==> config.mk <==
export PLATFORM = asap7
export DESIGN_NAME = burst_req_fifo
export DESIGN_NICKNAME = d
export VERILOG_FILES = /design/src/rtl/burst_req_fifo.sv
export SDC_FILE = /design/constraint.sdc
export NUM_CORES = 1
export LEC_CHECK = 0
export BUFFER_PORTS_ARGS = -buffer_cell BUFx2_ASAP7_75t_R
export CORE_MARGIN = 1
export CORE_UTILIZATION = 52
export CORNER = BC
export CTS_BUF_LIST = BUFx4_ASAP7_75t_R BUFx8_ASAP7_75t_R BUFx16f_ASAP7_75t_R
export DETAILED_ROUTE_END_ITERATION = 12
export GPL_ROUTABILITY_DRIVEN = 0
export PLACE_DENSITY = 0.74
export SYNTH_ARGS = -nofsm -noshare
export SYNTH_HDL_FRONTEND = slang
export SYNTH_SLANG_ARGS = --single-unit
==> constraint.sdc <==
# times in ps, capacitances in fF
create_clock -name clka -period 320 [get_ports clka]
set_clock_uncertainty 5 [all_clocks]
set_input_delay 64 -clock clka [delete_from_list [all_inputs] [get_ports clka]]
set_output_delay 64 -clock clka [all_outputs]
set_load 5 [all_outputs]
==> src/rtl/burst_req_fifo.sv <==
// Request-driven burst FIFO: a consumer requests N words, the producer is throttled
// on almost-full, and words drain through a first-word-fall-through valid/ready port.
module burst_req_fifo #(
    parameter int DATA_W    = 8,
    parameter int DEPTH     = 16,
    parameter int LEN_W     = 6,
    parameter int AF_MARGIN = 2
) (
    input  logic                     clka,
    input  logic                     reset_clka,
    input  logic                     burst_req_clka,
    input  logic [LEN_W-1:0]         burst_len_clka,
    output logic                     data_req_clka,
    input  logic                     data_valid_clka,
    input  logic [DATA_W-1:0]        din_clka,
    output logic                     dout_valid_clka,
    input  logic                     dout_ready_clka,
    output logic [DATA_W-1:0]        dout_clka,
    output logic [$clog2(DEPTH):0]   count_clka,
    output logic                     burst_done_clka,
    output logic [2:0]               err_clka,
    input  logic                     clear_err_clka
);

    // state | meaning
    // IDLE  | no burst open; producer writes are stray and dropped
    // FILL  | burst open; accepting words until remaining reaches zero

    localparam int PTR_W = $clog2(DEPTH);
    localparam int CNT_W = PTR_W + 1;
    localparam logic [CNT_W-1:0] DEPTH_C  = CNT_W'(DEPTH);
    localparam logic [CNT_W-1:0] MARGIN_C = CNT_W'(AF_MARGIN);
    localparam logic [CNT_W-1:0] CNT_ONE  = CNT_W'(1);
    localparam logic [PTR_W-1:0] PTR_ONE  = PTR_W'(1);
    localparam logic [LEN_W-1:0] LEN_ONE  = LEN_W'(1);

    typedef enum logic {
        IDLE = 1'b0,
        FILL = 1'b1
    } state_t;

    state_t              state;
    logic [DATA_W-1:0]   mem [DEPTH];
    logic [PTR_W-1:0]    wr_ptr;
    logic [PTR_W-1:0]    rd_ptr;
    logic [CNT_W-1:0]    count_q;
    logic [CNT_W-1:0]    free;
    logic [LEN_W-1:0]    remaining;
    logic                full;
    logic                empty;
    logic                push;
    logic                pop;
    logic [2:0]          err_q;
    logic [2:0]          err_new;
    logic                done_q;

    assign full    = (count_q == DEPTH_C);
    assign empty   = (count_q == '0);
    assign free    = DEPTH_C - count_q;
    assign push    = (state == FILL) && data_valid_clka && !full;
    assign pop     = !empty && dout_ready_clka;

    // {req_collision, stray_write, overflow}
    assign err_new = {burst_req_clka && (state == FILL),
                      data_valid_clka && (state == IDLE),
                      data_valid_clka && (state == FILL) && full};

    assign data_req_clka   = (state == FILL) && (free > MARGIN_C);
    assign dout_valid_clka = !empty;
    assign dout_clka       = empty ? '0 : mem[rd_ptr];
    assign count_clka      = count_q;
    assign burst_done_clka = done_q;
    assign err_clka        = err_q;

    always_ff @(posedge clka or posedge reset_clka) begin
        if (reset_clka) begin
            state     <= IDLE;
            remaining <= '0;
            done_q    <= 1'b0;
            wr_ptr    <= '0;
            rd_ptr    <= '0;
            count_q   <= '0;
            err_q     <= '0;
        end else begin
            done_q <= 1'b0;
            case (state)
                IDLE: begin
                    if (burst_req_clka && (burst_len_clka != '0)) begin
                        state     <= FILL;
                        remaining <= burst_len_clka;
                    end
                end
                FILL: begin
                    if (push) begin
                        remaining <= remaining - LEN_ONE;
                        if (remaining == LEN_ONE) begin
                            state  <= IDLE;
                            done_q <= 1'b1;
                        end
                    end
                end
                default: state <= IDLE;
            endcase

            if (push) wr_ptr <= wr_ptr + PTR_ONE;
            if (pop)  rd_ptr <= rd_ptr + PTR_ONE;

            case ({push, pop})
                2'b10:   count_q <= count_q + CNT_ONE;
                2'b01:   count_q <= count_q - CNT_ONE;
                default: count_q <= count_q;
            endcase

            // a new error in the clearing cycle survives the clear
            if (clear_err_clka) err_q <= err_new;
            else                err_q <= err_q | err_new;
        end
    end

    always_ff @(posedge clka) begin
        if (push) mem[wr_ptr] <= din_clka;
    end

endmodule

* After elaboration in Yosys (flattened, before gate mapping) *
Memory sizes are Yosys's and may differ from the RTL's.
Cells that the tools add are included.

storage, ports and cells
  bits in latches = 0
  input port bits = 20
  memory bits (writable) = 128
  ROM bits = 0
  memories = 1
  register bits = 24
  output and inout port bits = 19
  logic and storage cells = 52

operators by class
  reduce and logical (&&, ||, !) cells = 14
  muxes and demuxes = 15
  $lt $le $gt $ge = 1
  equality and inequality tests = 6
  div/mod/pow operators = 0
  shift operators = 0
  bitwise gates (word level) = 2
  multiply operators = 0
  add/subtract/negate cells = 6

memory list
  memory  depth  bits a word  rd ports  clocked after Yosys merged registers in  wr ports  line  RTL
  mem     16     8            1         0                                        1         43    logic [DATA_W-1:0] mem [DEPTH];

operators by type and width
  cell                 number
  $mux 6               2
  $pmux 6 s2           1
  $pmux 5 s2           1
  $add 4x1->4 const B  2
  $logic_and 1x1->1    8
  $mux 1               8
  $mux 8               1
  $eq 6x1->1 const B   1
  $reduce_bool 6->1    1
  $sub 6x1->6 const B  1
  $add 5x1->5 const B  1
  $eq 5x5->1 const B   1
  $gt 5x2->1 const B   1
  $logic_not 5->1      1
  $sub 5x1->5 const B  1
  $sub 5x5->5 const A  1
  $ne 2x1->1 const B   2
  $mux 3               1
  $or 3x3->3           1
  $eq 2x1->1 const B   1
  $eq 2x2->1 const B   1
  $logic_not 1->1      2
  $pmux 1 s2           1
  $reduce_and 2->1     1
  other kinds (2)      2

* Longest topological paths before layout *
Gate-level depths: netlist (run 1).

  word-level depth = 5
  depth in mapped cells = 11
  depth with buffers taken out = 9

* Worst setup path after synthesis (run 1) *
Ideal clock, no wire load.

  path type = flip-flop to flip-flop
  start point = register count_q[2], in the netlist count_clka[2]
  end point = register count_q[2], in the netlist count_clka[2]
  data required time = 300.0 ps
  stages on the path, launching flop included = 12
  clock period less this slack = 281.6 ps
  library setup time = 15.0 ps
  arrival = 261.6 ps
  setup slack = 38.4 ps
  path buffers = 2
  path through = DFFASRHQNx1 > BUFx6f > AND4x2 > AND2x2 > INVx2 > OA211x2 > BUFx3 > FAx1 > INVx1 > OA211x2 > AO21x1 > XNOR2x1

on the way
  cells in the longest elaborated chain, start to end = 5
  elaborated cells on any way between the ends = 12
  those cells by class = add/sub (2); eq/ne (3); mux (1); reduce/logical (6)

RTL lines
  what                                             line  RTL
  start, declared                                  46    logic [CNT_W-1:0] count_q;
  start signal, assigned                           109   2'b10: count_q <= count_q + CNT_ONE;
  start signal, assigned                           110   2'b01: count_q <= count_q - CNT_ONE;
  start signal, assigned                           111   default: count_q <= count_q;
  $logic_not 5->1 *                                58    assign empty = (count_q == '0);
  $logic_not 1->1 *                                -
  named net dout_valid_clka                        16    output logic dout_valid_clka,
  $logic_and 1x1->1 *                              61    assign pop = !empty && dout_ready_clka;
  $eq 2x1->1 or $eq 2x2->1 (tied branches)         108   case ({push, pop})
  $pmux 5 s2 or $reduce_bool 2->1 (tied branches)  -

Mark *: on every way through the listed nets, which the timed path passes. The rest lies on a longest branch.
A chain may end at the register's enable or synchronous reset.

* Final worst setup path (run 1) *
  start point = register rd_ptr[1]
  end point = output port dout_clka[0]

on the way
  cells in the longest elaborated chain, start to end = 2

RTL lines
  what                    line  RTL
  start, declared         45    logic [PTR_W-1:0] rd_ptr;
  start signal, assigned  106   if (pop) rd_ptr <= rd_ptr + PTR_ONE;
  $mem_v2 16x8            -
  $mux 8                  70    assign dout_clka = empty ? '0 : mem[rd_ptr];
  end, declared           18    output logic [DATA_W-1:0] dout_clka,

No other way between the ends.

==> results of run 1 <==
[logic make-up after synthesis]
family | after synthesis
and+or+nand+nor | 275
AOI/OAI and AO/OA | 253
xor gates and xnor gates | 10
DFF | 152
buffers and inverters | 171
adders and majority gates | 1
other | 1
[metal layers]
layer	track usage (%)	wire (um)
M2	22.41	830
M3	18.20	1005
M4	2.153	178
M5	2.694	67
M6	0	0
M7	0	0
[cell usage in the layout (no fill, tap or decap), types with 3 or more instances in the layout]
cell type	synthesis	layout
NAND2x1	132	132
DFFHQNx1	128	128
AO21x1	94	94
INVx1	91	91
NOR2x1	72	72
OA21x2	66	66
OA211x2	60	60
BUFx2	58	40
DFFASRHQNx1	24	24
TIEHIx1	1	24
BUFx16f	0	23
OAI21x1	19	19
OR3x1	18	18
AND3x1	15	15
BUFx3	10	15
AND2x2	8	8
INVx2	2	7
OR2x2	7	7
XNOR2x2	7	7
AND4x2	5	5
OR4x1	5	5
OR5x1	5	5
AND4x1	4	4
AO222x2	4	4
INVx3	0	4
AO32x1	3	3
[cell type report]
cell class	instances	area, um2	area share (%)
Timing Repair Buffer	64	6.444	5.302
Tap cell	106	3.091	2.543
Clock buffer	22	6.692	5.506
Multi-Input combinational cell	539	53.07	43.66
Tie cell	24	1.050	0.8636
Sequential cell	152	46.42	38.19
Inverter	93	4.112	3.383
Clock inverter	10	0.6707	0.5518
[what timing repair did]
action | 4_1_cts | 5_1_grt
endpoints found under the setup margin | 8 | 8
gates resized for setup | 10 | 1
cloned | 5 | 0
endpoints found under the hold margin | 7 | 0
pin swaps | 4 | 0
setup buffers | 4 | 0
hold buffers | 9 | 0
[power by group through the flow]
| stage | Combinational [mW] | Clock [mW] | Sequential, mW |
|---|---|---|---|
| 6_report | 2.07 | 0.960 | 1.68 |
| 5_1_grt | 2.16 | 0.987 | 1.70 |
| 4_1_cts | 2.07 | 0.959 | 1.68 |
| 3_5_place_dp | 1.93 | 0 | 1.71 |
| 3_3_place_gp | 1.92 | 0 | 1.71 |
| 2_1_floorplan | 1.80 | 0 | 1.65 |
[through the flow]
stage / power, mW / setup WS (ps) / setup TNS (ps) / hold WS, ps
after floorplan: 3.454 / 38.37 / 0 / 29.32
after global routing: 4.847 / -34.13 / -257.4 / 3.678
after detailed placement: 3.641 / 41.87 / 0 / 30.59
final: 4.710 / -27.51 / -199.8 / 6.122
after global placement: 3.630 / 43.81 / 0 / 30.20
after CTS: 4.707 / -23.31 / -171.6 / 5.372
[registers in the layout, indices dropped and copies added (netlist names)]
register,count
burst_done_clka,1
count_clka,5
err_clka,3
mem,128
rd_ptr,4
remaining,6
state,1
wr_ptr,4
[worst min path at each step]
stage / startpoint / end / slack [ps] / cells after the start
after floorplan: mem[14][5]$_DFFE_PP_ / mem[14][5]$_DFFE_PP_ / 29 / 1
after global placement: mem[14][3]$_DFFE_PP_ / mem[14][3]$_DFFE_PP_ / 30 / 1
after detailed placement: mem[14][3]$_DFFE_PP_ / mem[14][3]$_DFFE_PP_ / 31 / 1
after CTS: burst_req_clka / err_clka[2]$_DFF_PP0_ / 5 / 3
after global routing: burst_req_clka / err_clka[2]$_DFF_PP0_ / 4 / 3
final: burst_req_clka / err_clka[2]$_DFF_PP0_ / 6 / 3
[worst reg2reg max path, stage by stage, from the launching register on]
cell and delay, ps:
DFFASRHQNx1 51, AND4x2 30, BUFx3 18, AOI211x1 59, AND4x1 68, NOR2x1 24, AO21x1 15
==> flow_summary.yaml, run 1 <==
critical_path:
  r2r_slack_ps: 39
  critPathCapture: "dout_clka[0]"
  critical-path-slowest-cell: "DFFASRHQNx1"
  crit_cells: 8
  crit_fanout: 17
  crit_required_ps: 251
  ff2ff_path_depth: 6
  crit_arrival_ps: 279
  critical_path_buf_inv_count: 3
  slowest_delay_ps: 42
  cp_top_family: "buffers and inverters"
  crit_type: "flop to output pin"
  regToRegEndpoint: "mem[9][6]$_DFFE_PP_"
  worstReg2RegStart: "count_clka[0]$_DFFE_PP0P_"
  startpoint: "rd_ptr[1]$_DFFE_PP0P_"
  start_kind: "flop"
  timing.critical_path.to_type: "output pin"
  path_cells: "BUFx6f > BUFx16f > NAND2x1 > OA211x2 > OR3x1 > AND3x1 > AO21x1 > BUFx3"
finish:
  area_growth_pct: 10.18
  drive_above_1_share_pct: 28.98
  fin_area_um2: 121.6
  fin_util_pct: 58.48
  fillers: 1051
  diodes: 0
  layout.cells.non_filler: 1010
  layout.nets: 912
logic_synthesis:
  netlist_area_um2: 110.3
  synth_compound_area_share_pct: 23.81
  postSynthAreaPerCell_um2: 0.1278
  ys.warnings.count: 1
  yosysMostFrequentCell: "NAND2x1"
  synth-seq-area-share_pct: 42.08
  synth.distinct_cells: 39
  synth_comb_area_leader: "compound AO/OA/AOI/OAI gates"
  synth-seq-cells: 152
  synth_top_area_share_pct: 33.83
  syn_inst: 863
  ys_top_cells_by_area: "DFFHQNx1 (34%), NAND2x1 (10%), DFFASRHQNx1 (8.2%), AO21x1 (7.5%), OA211x2 (6.3%)"
  synth-xor-area-share_pct: 1.467
  synthSimpleGateAreaFrac_pct: 22.64
  async_flop_share_pct: 15.79
  yosysTopAreaCell: "DFFHQNx1"
  synthTopCellsByCount: "NAND2x1 (132), DFFHQNx1 (128), AO21x1 (94)"
  ys.flop_type: "DFFHQNx1"
  synth_fa_ha_area_share_pct: 0.1850
timing:
  relSlewSlack_pct: 51.50
  rsz0062_at_grt: "true"
  fin_crit_ps: 347.5
  max_freq_mhz: 2878
  tightestPinTransition_ps: 155.2
  setup_violations: 8
  hold_viol: 0
  fin_crit_sh_pct: 108.6
  drv_slew: 0
  setup_slack_ps: -27.51
floorplanning:
  rows: 53
  start_util_pct: 53.08
  core_area_um2: 207.9
  die-height_um: 16.57
  die_w_um: 16.57
  die-area_um2: 274.4
  pin_count: 39
pwr:
  p_sw_share_pct: 34.07
  p_clk_share_pct: 20.4
  pwr_density_cell_mw_per_mm2: 38750
  ir_worst_vdd_uv: 9949
  p_leak_nw: 72.45
  p_comb_share_pct: 43.9
  p_seq_share_pct: 35.7
  switchingPower_mw: 1.605
  cell_internal_pwr_mw: 3.105
cts:
  clk_pin_slew_ps: 11
  htree_levels: 4
  clk_path_buf_depth: 2
  cts_tree: "built"
  cts-buffers-inserted: 17
  clock_latency_ps: 79
  cts-root-buf: "BUFx4"
  clkSinkCount: 152
detailed_routing:
  wl_per_cell_um: 2.060
  vias: 7421
  vias_per_cell: 7.348
  ant_nets: 0
  wl_mm: 2.081
  drc: 0
  drtIter0Drc: 175
  first_pass_iters: 4
global_routing:
  grt_pass1_wl_mm: 3.317
  grt_pass1_vias: 6569
  grtUsageTotal_pct: 9.306
  grt_max_degree: 35
  grt-ovfl-total: 0
outcome:
  violations: "negative setup slack"
  outcome: "finished with violations"
placed_design:
  port_buffers: 38
  place_area_um2: 111.6
  hpwl_mm: 1.238
  dpl.cell_count: 960
flow_run:
  maxCapViolCount: 0
hold_path:
  hold_path.class: "input pin to flop"
(Power assumes the default switching activity.)
==> run 2: changes to the inputs <==
- CORE_ASPECT_RATIO: not set -> 0.75
==> run 2 against run 1 <==
The run still ends with negative setup slack unresolved. Cell count decreased by 0.30%. Largest cell class unchanged. Core utilization grew 0.43 points. Routed wire length rose by 6.2%. Largest power group unchanged. Flip-flop and latch count is the same. Worst hold slack got worse by 1.3 ps. Combinational power rose by 4%. Critical path depth stayed put. Fmax increased by 0.72%.
==> flow_summary.yaml, run 2 (synthesis gave the netlist of run 1 again) <==
outcome:
  outcome: "finished with violations"
  violations: "negative setup slack"
critical_path:
  start_kind: "flop"
  crit_type: "flop to output pin"
  critical-path-slowest-cell: "DFFASRHQNx1"
  timing.critical_path.to_type: "output pin"
  crit_arrival_ps: 276
  path_cells: "BUFx6f > BUFx24 > NAND2x1 > OA211x2 > OR3x1 > AND3x1 > AO21x1 > BUFx3"
  cp_top_family: "buffers and inverters"
  critical_path_buf_inv_count: 3
  slowest_delay_ps: 45
  crit_required_ps: 251
  crit_fanout: 8
detailed_routing:
  drtIter0Drc: 250
  wl_mm: 2.210
  first_pass_iters: 4
  vias: 7512
  ant_nets: 0
  wl_per_cell_um: 2.195
  vias_per_cell: 7.460
  drc: 0
finish:
  area_growth_pct: 11.01
  largest_register_ffs: 128
  top_register: "mem"
  drive_above_1_share_pct: 29.95
  fillers: 1061
  layout.nets: 923
  multiInputGateArea_um2: 53.13
  ff_latch_area_um2: 46.42
  fin_area_um2: 122.5
  layout_common_cells: "NAND2x1 (131), DFFHQNx1 (128), AO21x1 (94)"
  diodes: 0
  layout_commonest_cell: "NAND2x1"
timing:
  rsz0062_at_grt: "true"
  setup_slack_ps: -25.02
  fin_crit_sh_pct: 107.8
  relSlewSlack_pct: 53.52
  tightestPinTransition_ps: 148.7
  max_freq_mhz: 2898
  drv_slew: 0
  setup_violations: 8
  fin_crit_ps: 345.0
  hold_viol: 0
global_routing:
  grtUsageTotal_pct: 9.942
  grt-ovfl-total: 0
  grt_pass1_vias: 6596
  grt_max_degree: 35
  grt_pass1_wl_mm: 3.431
placed_design:
  port_buffers: 38
  hpwl_mm: 1.331
  place_area_um2: 111.5
floorplanning:
  start_util_pct: 53.06
  core_area_um2: 207.9
  rows: 46
  die-area_um2: 275.0
  die-height_um: 14.61
  die_w_um: 18.82
  pin_count: 39
pwr:
  p_leak_nw: 73.67
  total_power_mw: 4.758
  ir_worst_vdd_uv: 8653
  pwr_density_cell_mw_per_mm2: 38850
cts:
  clk_pin_slew_ps: 14
  clock_latency_ps: 80
  clk_path_buf_depth: 2
  cts_tree: "built"
  cts-buffers-inserted: 17
  cts-root-buf: "BUFx4"
  clkSinkCount: 152
  htree_levels: 4
hold_path:
  hold_path.class: "input pin to flop"
flow_run:
  maxCapViolCount: 0
==> run 2: cell count changes in the layout (fill, tap and decap cells not counted), sizes merged <==
cell  change
BUF      +13
INV       -2
==> run 2: per-layer routing <==
layer / vias up / track usage, % / wire length [um]
M1: 2898 / - / -
M2: 4110 / 24.50 / 916
M3: 447 / 18.82 / 1014
M4: 57 / 2.782 / 224
M5: 0 / 2.325 / 55
M6: 0 / 0 / 0
M7: - / 0 / 0
==> run 2: area by class of cell <==
type                       instances  share of cell area (%)
tie                               24                  0.8571
clock buffer                      24                   5.333
inverter                          93                   3.357
tap                               92                   2.190
clock inverter                     8                  0.3929
multi-input combinational        539                   43.38
sequential                       152                   37.90
timing repair buffer              75                   6.583
==> run 2: repair_timing <==
| item | CTS | global route |
|---|---|---|
| endpoints found under the setup margin | 8 | 8 |
| cloned | 9 | 1 |
| hold buffers | 6 | 3 |
| gates resized for setup | 24 | 1 |
| setup buffers | 7 | 0 |
| pin swaps | 5 | 3 |
| hold endpoints to repair | 4 | 3 |
==> run 2: path summary, 6_finish.rpt <==
check	startpoint	cells after the start	slack (ps)	endpoint
setup reg to reg	count_clka[3]$_DFFE_PP0P_	7	62	mem[13][1]$_DFFE_PP_
max in group asynchronous	reset_clka	2	261	remaining[4]$_DFFE_PP0P_
min in group asynchronous	reset_clka	2	16	err_clka[1]$_DFF_PP0_
setup / recovery	rd_ptr[1]$_DFFE_PP0P_	8	-25	dout_clka[4]
hold reg to reg	mem[14][0]$_DFFE_PP_	1	31	mem[14][0]$_DFFE_PP_
hold / removal	dout_ready_clka	3	5	rd_ptr[0]$_DFFE_PP0P_
==> run 2: worst reg2reg max path: stages (launching register included) <==
cell         delay, ps
DFFASRHQNx1         43
AND4x2              28
BUFx3               18
AOI211x1            29
BUFx3               31
AND3x1              52
NOR2x1              24
AO21x1              14
==> run 2: per-stage QoR <==
stage	setup TNS [ps]	instances	utilization, %	hold WS (ps)	setup slack, ps
finish	-181.6	1007	58.91	4.871	-25.02
global route	-234.6	1007	58.91	3.661	-31.69
CTS	-152.7	1003	58.69	0.2885	-21.00
detailed placement	0	949	53.61	30.49	40.87
global placement	0	949	53.61	30.59	42.72
floorplan	0	886	-	29.32	38.37
==> run 2: power breakdown <==
group	switching, mW	total [mW]	internal (mW)
logic	0.984	2.16	1.17
registers	0.321	1.68	1.36
clock network	0.316	0.919	0.602
